<file path="src/rtl/dram_traffic_gen.sv">
// DRAM exerciser: single reads/writes, write sweeps and write+readback sweeps with pattern checking.
// Define DRAM_TG_LFSR_EN to generate block words from a Galois LFSR instead of a counter.
module dram_traffic_gen #(
  parameter int ADDR_BITS  = 27,
  parameter int BLOCK_BITS = 512,
  parameter int STRIDE     = 1,
  parameter int TIMEOUT    = 4096
) (
  input  logic                  clk,
  input  logic                  rst,
  input  logic                  start,
  input  logic [1:0]            mode,
  input  logic [ADDR_BITS-1:0]  base_addr,
  input  logic [15:0]           count,
  input  logic [31:0]           seed,
  input  logic                  read_ready,
  input  logic                  write_ready,
  input  logic                  read_response,
  input  logic [BLOCK_BITS-1:0] read_data,
  output logic                  read_request,
  output logic                  write_request,
  output logic [ADDR_BITS-1:0]  read_address,
  output logic [ADDR_BITS-1:0]  write_address,
  output logic [BLOCK_BITS-1:0] write_data,
  output logic                  busy,
  output logic                  done,
  output logic                  timeout_err,
  output logic [15:0]           error_count,
  output logic [ADDR_BITS-1:0]  first_err_addr,
  output logic [BLOCK_BITS-1:0] last_read_data
);
  localparam int LANES = BLOCK_BITS / 32;
  localparam int TW    = $clog2(TIMEOUT + 1);

  typedef enum logic [2:0] {IDLE, WR_ISSUE, WR_WAIT, RD_ISSUE, RD_WAIT, CHECK, DONE} state_t;
  state_t state_reg, state_next;

  logic [1:0]            mode_reg;
  logic [ADDR_BITS-1:0]  base_reg, addr_reg;
  logic [15:0]           count_reg, idx_reg;
  logic [31:0]           seed_reg, word_reg, word_init, word_step;
  logic [TW-1:0]         tcnt_reg;
  logic                  seen_low_reg;
  logic [BLOCK_BITS-1:0] pattern;
  logic                  accept, issue_wr, issue_rd, capture, next_blk, restart_rd, abort;
  logic                  last_blk, timed_out, enter_issue, in_txn;

`ifdef DRAM_TG_LFSR_EN
  assign word_init = (seed == 32'd0) ? 32'd1 : seed;
  assign word_step = {1'b0, word_reg[31:1]} ^ (word_reg[0] ? 32'h8020_0003 : 32'd0);
`else
  assign word_init = seed;
  assign word_step = word_reg + 32'd1;
`endif

  for (genvar gi = 0; gi < LANES; gi++) begin : g_lane
    assign pattern[gi*32 +: 32] = word_reg + 32'(gi);
  end

  // Single transactions (modes 0/1) always count as the last block.
  assign last_blk    = !mode_reg[1] || (idx_reg == count_reg - 16'd1);
  assign timed_out   = (tcnt_reg == TW'(TIMEOUT - 1));
  assign in_txn      = (state_reg == WR_ISSUE) || (state_reg == WR_WAIT) ||
                       (state_reg == RD_ISSUE) || (state_reg == RD_WAIT);
  assign enter_issue = ((state_next == WR_ISSUE) || (state_next == RD_ISSUE)) &&
                       (state_next != state_reg);
  assign busy = (state_reg != IDLE);
  assign done = (state_reg == DONE);

  always_ff @(posedge clk or posedge rst) begin
    if (rst) state_reg <= IDLE;
    else     state_reg <= state_next;
  end

  always_comb begin
    state_next = state_reg;
    accept     = 1'b0;
    issue_wr   = 1'b0;
    issue_rd   = 1'b0;
    capture    = 1'b0;
    next_blk   = 1'b0;
    restart_rd = 1'b0;
    abort      = 1'b0;
    case (state_reg)
      IDLE: if (start) begin
        accept = 1'b1;
        if (mode[1] && count == 16'd0) state_next = DONE;
        else if (mode == 2'd1)         state_next = RD_ISSUE;
        else                           state_next = WR_ISSUE;
      end
      WR_ISSUE: begin
        if (write_ready) begin
          issue_wr   = 1'b1;
          state_next = WR_WAIT;
        end else if (timed_out) begin
          abort      = 1'b1;
          state_next = DONE;
        end
      end
      WR_WAIT: begin
        if (seen_low_reg && write_ready) begin
          if (!last_blk) begin
            next_blk   = 1'b1;
            state_next = WR_ISSUE;
          end else if (mode_reg == 2'd3) begin
            restart_rd = 1'b1;
            state_next = RD_ISSUE;
          end else begin
            state_next = DONE;
          end
        end else if (timed_out) begin
          abort      = 1'b1;
          state_next = DONE;
        end
      end
      RD_ISSUE: begin
        if (read_ready) begin
          issue_rd   = 1'b1;
          state_next = RD_WAIT;
        end else if (timed_out) begin
          abort      = 1'b1;
          state_next = DONE;
        end
      end
      RD_WAIT: begin
        if (read_response) begin
          capture    = 1'b1;
          state_next = (mode_reg == 2'd3) ? CHECK : DONE;
        end else if (timed_out) begin
          abort      = 1'b1;
          state_next = DONE;
        end
      end
      CHECK: begin
        if (last_blk) state_next = DONE;
        else begin
          next_blk   = 1'b1;
          state_next = RD_ISSUE;
        end
      end
      DONE:    state_next = IDLE;
      default: state_next = IDLE;
    endcase
  end

  always_ff @(posedge clk or posedge rst) begin
    if (rst) begin
      mode_reg       <= '0;
      base_reg       <= '0;
      addr_reg       <= '0;
      count_reg      <= '0;
      idx_reg        <= '0;
      seed_reg       <= '0;
      word_reg       <= '0;
      tcnt_reg       <= '0;
      seen_low_reg   <= 1'b0;
      read_request   <= 1'b0;
      write_request  <= 1'b0;
      read_address   <= '0;
      write_address  <= '0;
      write_data     <= '0;
      timeout_err    <= 1'b0;
      error_count    <= '0;
      first_err_addr <= '0;
      last_read_data <= '0;
    end else begin
      write_request <= issue_wr;
      read_request  <= issue_rd;
      if (enter_issue)  tcnt_reg <= '0;
      else if (in_txn)  tcnt_reg <= tcnt_reg + TW'(1);
      if (issue_wr)                                  seen_low_reg <= 1'b0;
      else if (state_reg == WR_WAIT && !write_ready) seen_low_reg <= 1'b1;
      if (accept) begin
        mode_reg       <= mode;
        base_reg       <= base_addr;
        addr_reg       <= base_addr;
        count_reg      <= count;
        idx_reg        <= '0;
        seed_reg       <= word_init;
        word_reg       <= word_init;
        timeout_err    <= 1'b0;
        error_count    <= '0;
        first_err_addr <= '0;
      end
      if (issue_wr) begin
        write_address <= addr_reg;
        write_data    <= pattern;
      end
      if (issue_rd) read_address <= addr_reg;
      if (capture)  last_read_data <= read_data;
      // Compare before advancing: word_reg/addr_reg still describe block i here.
      if (state_reg == CHECK && last_read_data != pattern) begin
        if (error_count != 16'hFFFF) error_count <= error_count + 16'd1;
        if (error_count == 16'd0)    first_err_addr <= addr_reg;
      end
      if (next_blk) begin
        idx_reg  <= idx_reg + 16'd1;
        addr_reg <= addr_reg + ADDR_BITS'(STRIDE);
        word_reg <= word_step;
      end
      if (restart_rd) begin
        idx_reg  <= '0;
        addr_reg <= base_reg;
        word_reg <= seed_reg;
      end
      if (abort) timeout_err <= 1'b1;
    end
  end
endmodule

</file>
<file path="config.mk">
export PLATFORM = asap7
export DESIGN_NAME = dram_traffic_gen
export DESIGN_NICKNAME = d
export VERILOG_FILES = /design/src/rtl/dram_traffic_gen.sv
export SDC_FILE = /design/constraint.sdc
export NUM_CORES = 2
export LEC_CHECK = 0
export BUFFER_PORTS_ARGS = -buffer_cell BUFx2_ASAP7_75t_R
export CORE_AREA = 2.5 2.5 56.1 56.3
export CORNER = TC
export CTS_CLUSTER_DIAMETER = 8
export DETAILED_ROUTE_END_ITERATION = 6
export DIE_AREA = 0 0 58.6 58.8
export PLACE_DENSITY = 0.69
export SLEW_MARGIN = 20
export SYNTH_ARGS = -nofsm -noshare
export SYNTH_HDL_FRONTEND = slang
export SYNTH_SLANG_ARGS = --single-unit
</file>
<file path="constraint.sdc">
# times in ps, capacitances in fF
create_clock -name clk -period 5100 [get_ports clk]
set_input_delay 0 -clock clk [delete_from_list [all_inputs] [get_ports clk]]
set_output_delay 0 -clock clk [all_outputs]
set_load 5 [all_outputs]
</file>
# After elaboration in Yosys (flattened, before gate mapping)
# Index checks and enable logic that the tools add are counted.
[classes]
addsub = 20
n_eq_ne = 15
muxes = 55
reduce_logical = 20
[op_table]
columns = ["operator", "count"]
rows = [
  ["!= test 512 bit", 1],
  ["adder 32 x 4 -> 32 bit (second input constant)", 8],
  ["two-way mux 27 bit", 6],
  ["adder 32 x 3 -> 32 bit (second input constant)", 4],
  ["two-way mux 16 bit", 6],
  ["two-way mux 32 bit", 3],
  ["adder 32 x 2 -> 32 bit (second input constant)", 2],
  ["adder 16 x 1 -> 16 bit (second input constant)", 2],
  ["adder 32 x 1 -> 32 bit (second input constant)", 1],
  ["logical NOT 16 bit", 2],
  ["two-way mux 3 bit", 10],
  ["adder 27 x 1 -> 27 bit (second input constant)", 1],
  ["two-way mux 13 bit", 2],
  ["two-way mux 1 bit", 23],
  ["case mux 3 bit (6 select lines)", 1],
  ["== test 16 bit", 1],
  ["!= test 16 bit (second input constant)", 1],
  ["subtractor 16 x 1 -> 16 bit (second input constant)", 1],
  ["adder 13 x 1 -> 13 bit (second input constant)", 1],
  ["== test 13 x 12 -> 1 bit (second input constant)", 1],
  ["== test 3 x 2 -> 1 bit (second input constant)", 3],
  ["== test 3 bit (second input constant)", 3],
  ["== test 3 x 1 -> 1 bit (second input constant)", 2],
  ["nonzero test 2 bit", 3],
  ["11 further kinds", 22],
]
[totals]
regBits = 1293
in_bits = 595

# Longest topological paths before layout
[depth]
depth_word = 10
depth_mapped = 18
mapped_depth_nobuf = 11

# Least setup slack after synthesis
# Ideal clock, no wire load.
[synth_timing]
kind = "flip-flop to flip-flop"
start = "register word_reg[7]"
end = "register first_err_addr[10]"
setup_ps = 19.2
arrival_ps = 626.9
required_ps = 5080.8
path_slack_ps = 4453.9
stages_incl_launch_ff = 17
n_path_buf = 5
cell_sequence = "DFFASRHQNx1 -> BUFx3 -> OR4x1 -> BUFx3 -> BUFx2 -> AOI211x1 -> AND3x1 -> XNOR2x2 -> OR5x1 -> OR4x1 -> OR5x1 -> OR5x1 -> OR4x1 -> BUFx3 -> NAND2x2 -> BUFx3 -> OA31x2"
[synth_between]
elab_chain_len = 4
elab_cells_between_ends = 18
classes_between = "15 x add/sub; 1 x eq/ne; 1 x mux; 1 x reduce/logical"
[synth_rtl]
columns = ["item", "line_no", "source"]
rows = [
  ["start, declared", "41", "logic [31:0] seed_reg, word_reg, word_init, word_step;"],
  ["start signal, assigned", "180", "word_reg <= word_init;"],
  ["start signal, assigned", "199", "word_reg <= word_step;"],
  ["start signal, assigned", "204", "word_reg <= seed_reg;"],
  ["adder 32 x 1 -> 32 bit (tied with other cells)", "57", "assign pattern[gi*32 +: 32] = word_reg + 32'(gi);"],
  ["!= test 512 bit (*)", "192", "if (state_reg == CHECK && last_read_data != pattern) begin"],
  ["logical AND 1 bit (*)", "192", ""],
  ["two-way mux 27 bit (*)", "192", ""],
  ["end signal, assigned", "194", "if (error_count == 16'd0) first_err_addr <= addr_reg;"],
  ["end, declared", "29", "output logic [ADDR_BITS-1:0] first_err_addr,"],
]
# Every way passes the cells marked *; elsewhere a longest branch is shown, timed or not.
# A chain may end at the register's enable or synchronous reset.

# Worst setup path after layout
[layout_timing]
start = "register word_reg[14]"
end = "register error_count[3]"
[layout_between]
elab_chain_len = 4
elab_cells_between_ends = 18
classes_between = "15 x add/sub; 1 x eq/ne; 1 x mux; 1 x reduce/logical"
[layout_rtl]
columns = ["item", "line_no", "source"]
rows = [
  ["adder 32 x 1 -> 32 bit (tied with other cells)", "57", ""],
  ["!= test 512 bit (*)", "192", ""],
  ["logical AND 1 bit (*)", "192", ""],
  ["two-way mux 16 bit (*)", "192", ""],
  ["end signal, assigned", "193", "if (error_count != 16'hFFFF) error_count <= error_count + 16'd1;"],
  ["end, declared", "28", "output logic [15:0] error_count,"],
]
# Marks and branches as above.

==> results_dict.tcl <==
set metrics [dict create \
    status "finished with violations" \
    violations "DRC, slew limit" \
    power.density_nw_per_um2 1560 \
    place.gp.congestion 0.741 \
    yosysWarnings 1 \
    worstMarginPinSlew_ps 321 \
    period_share_pct 22.0 \
    drt_iter0_markers 4022 \
    area_growth_pct 50.2 \
    clockBufferDepth 4 \
    clkSlewWorstSetupHoldPaths_ps 15 \
    drt-total-wl_mm 68.7 \
    vias 127000 \
    cts_tree "built" \
    die_width_um 58.6 \
    setup_viol 0 \
    clk_latency_ps 136 \
    critical_path_arrival_ps 1229 \
    num_rows 198 \
    wl_per_cell_um 4.42 \
    grtUsageTotal_pct 20.9 \
    synth-async-reset-ratio_pct 100 \
    regMostFlops "last_read_data" \
    synth_area_leaders "DFFASRHQNx1, XNOR2x2, OA21x2, NAND2x1, INVx1" \
    synth_top_flop_cell "DFFASRHQNx1" \
    multi_input_area_um2 529 \
    num_antenna_cells 0 \
    first_pass_iters 7 \
    dp.final_hpwl_mm 49.6 \
    start_util_pct 38.6 \
    worstPathMaxFanout 56 \
    yosysTopAreaCellShare_pct 43.3 \
    drive_gt1_share_pct 56.8 \
    die_h_um 58.8 \
    avgSynthCellArea_um2 0.138 \
    fillers 12600 \
    end_kind "flop" \
    hold_viol 0 \
    p_leak_nw 1270 \
    drv_slew 11 \
    rsz0062_at_grt "no" \
    nets 15500 \
    finalInstanceArea_um2 1660 \
    crit_type "reg -> reg" \
    finalSetupTns_ps 0 \
    syn_area_um2 1100 \
    ys_types 42 \
    ir_worst_vdd_mv 0.776 \
    yosys.area.top_type "DFFASRHQNx1" \
    die-area_um2 3450 \
    port_buffers 1720 \
    postPlaceCellArea_um2 1270 \
    top_regs "last_read_data x512, write_data x478" \
    grt_pass1_vias 92900 \
    drc 3 \
    ys_seq_area_share_pct 43.3 \
    slew_headroom_pct -0.464 \
    post_drt_via_cell_ratio 8.15 \
    fmax_mhz 889 \
    pre_cts_slack_ps 4051 \
    postCtsSetupBuffers 0 \
    fin_skew_ps 16.1 \
    grt_pass1_wl_mm 80.2 \
    h-tree-depth 3 \
    hold_class "in -> reg" \
    grt_overflow_total 0 \
    worstPathRequired_ps 5205 \
    cts-root-buf "BUFx16f" \
    total_power_mw 2.59 \
    synth_most_common_cell "DFFASRHQNx1" \
    cts_buffers 120 \
    setup_slack_ps 3976 \
    ctsResizeCount 0 \
    regArea_um2 477 \
    maxCapViolCount 0 \
    largest_register_ffs 512 \
    synthesis.instances 7993 \
    post-route-min-period_ps 1124 \
    grt_start_max_net_pins 139 \
    cts_sinks 1259 \
    critPathLaunchType "flop" \
    postRouteAntennaNets 0 \
    ys_top_cells_by_count "DFFASRHQNx1, INVx1, OA21x2" \
    core_um2 2860 \
    ioPinCount 1721 \
    ys_ff_latch 1259 \
]
[critical path: stages (launching register included)]
cell and delay, ps:
DFFASRHQNx1 121, BUFx3 78, OR3x1 93, OR4x1 51, BUFx3 64, OR3x1 73, NOR2x1 29, XNOR2x2 42
OR5x1 46, OR5x1 48, OR4x1 42, OR4x1 60, BUFx3 57, NAND2x2 29, BUFx3 65, AO211x2 65
[routing by layer]
layer  up-vias  share of wire, %  routed length, um  GRT usage [%]
M6          68              0.79                541           1.02
M3       18100                39              27100           34.6
M1       38600                 -                  -              -
M4        3897                24              16700           19.1
M2       65800                25              17500           40.0
M5         326               9.7               6650           10.2
M7           -              0.33                225          0.623
[what timing repair did]
action / 4_1_cts / 5_1_grt
hold endpoints to repair: 907 / 508
hold buffers: 2265 / 1974
endpoints found under the setup margin: 0 / 0
[path summary, 6_finish.rpt]
kind	from	end	slack (ps)	cells past startpoint
max	word_reg[14]	error_count[3]	3976	15
min	read_data[48]	last_read_data[48]	5	8
max reg2reg	word_reg[14]	error_count[3]	3976	15
min reg2reg	write_data[482]	write_data[482]	56	1
max in group asynchronous	rst	last_read_data[101]	4519	15
min in group asynchronous	rst	write_data[434]	7	9
[layout make-up]
| type | count | area share [%] |
|---|---|---|
| clock inverters | 89 | 1.32 |
| repair buffers | 6066 | 27.0 |
| well taps | 596 | 1.05 |
| tie cells | 1259 | 3.32 |
| clock buffers | 133 | 3.28 |
| multi-input cells | 4903 | 31.9 |
| inverters | 1256 | 3.32 |
| flip-flops and latches | 1259 | 28.8 |
[per-stage QoR]
step	hold WS [ps]	util, %	cells
after floorplan	5.87	-	9251
after global placement	27.0	44.4	11100
after detailed placement	27.0	44.4	11100
after CTS	-83.9	52.8	13600
after global routing	-1.66	58.0	15600
final	5.02	58.0	15600
[where the power goes]
part	internal (mW)	leakage, nW	switching [mW]
clock	0.258	107	0.161
combinational	0.646	943	0.880
sequential	0.490	224	0.155
total	1.39	1270	1.20
[layout by cell type, fill, tap and decap left out, drive strengths merged, types with 11 or more instances in the layout]
cell and instances:
AND2 372, AND3 201, AND4 34, AND5 16, AO21 546, AO211 15, AO22 28, AO221 43
AO222 33, AO31 11, AO32 64, AOI21 57, AOI211 17, AOI22 11, BUF 6199, CKINVDC 46
DFFASRHQN 1259, INV 1299, NAND2 688, NAND3 24, NOR2 179, NOR3 40, OA21 803, OA211 80
OA31 40, OAI21 161, OAI22 28, OR2 210, OR3 284, OR4 167, OR5 102, TIEHI 1259
XNOR2 529, XOR2 97
[cells by family after synthesis]
family	after synthesis	synth area share (%)
compound gates	1960	19.5
xor+xnor	626	9.10
buf+inv	1830	8.81
flops	1259	43.3
other cells	1	0.00396
simple gates	2317	19.4
Power figures use the tool's default switching activity.
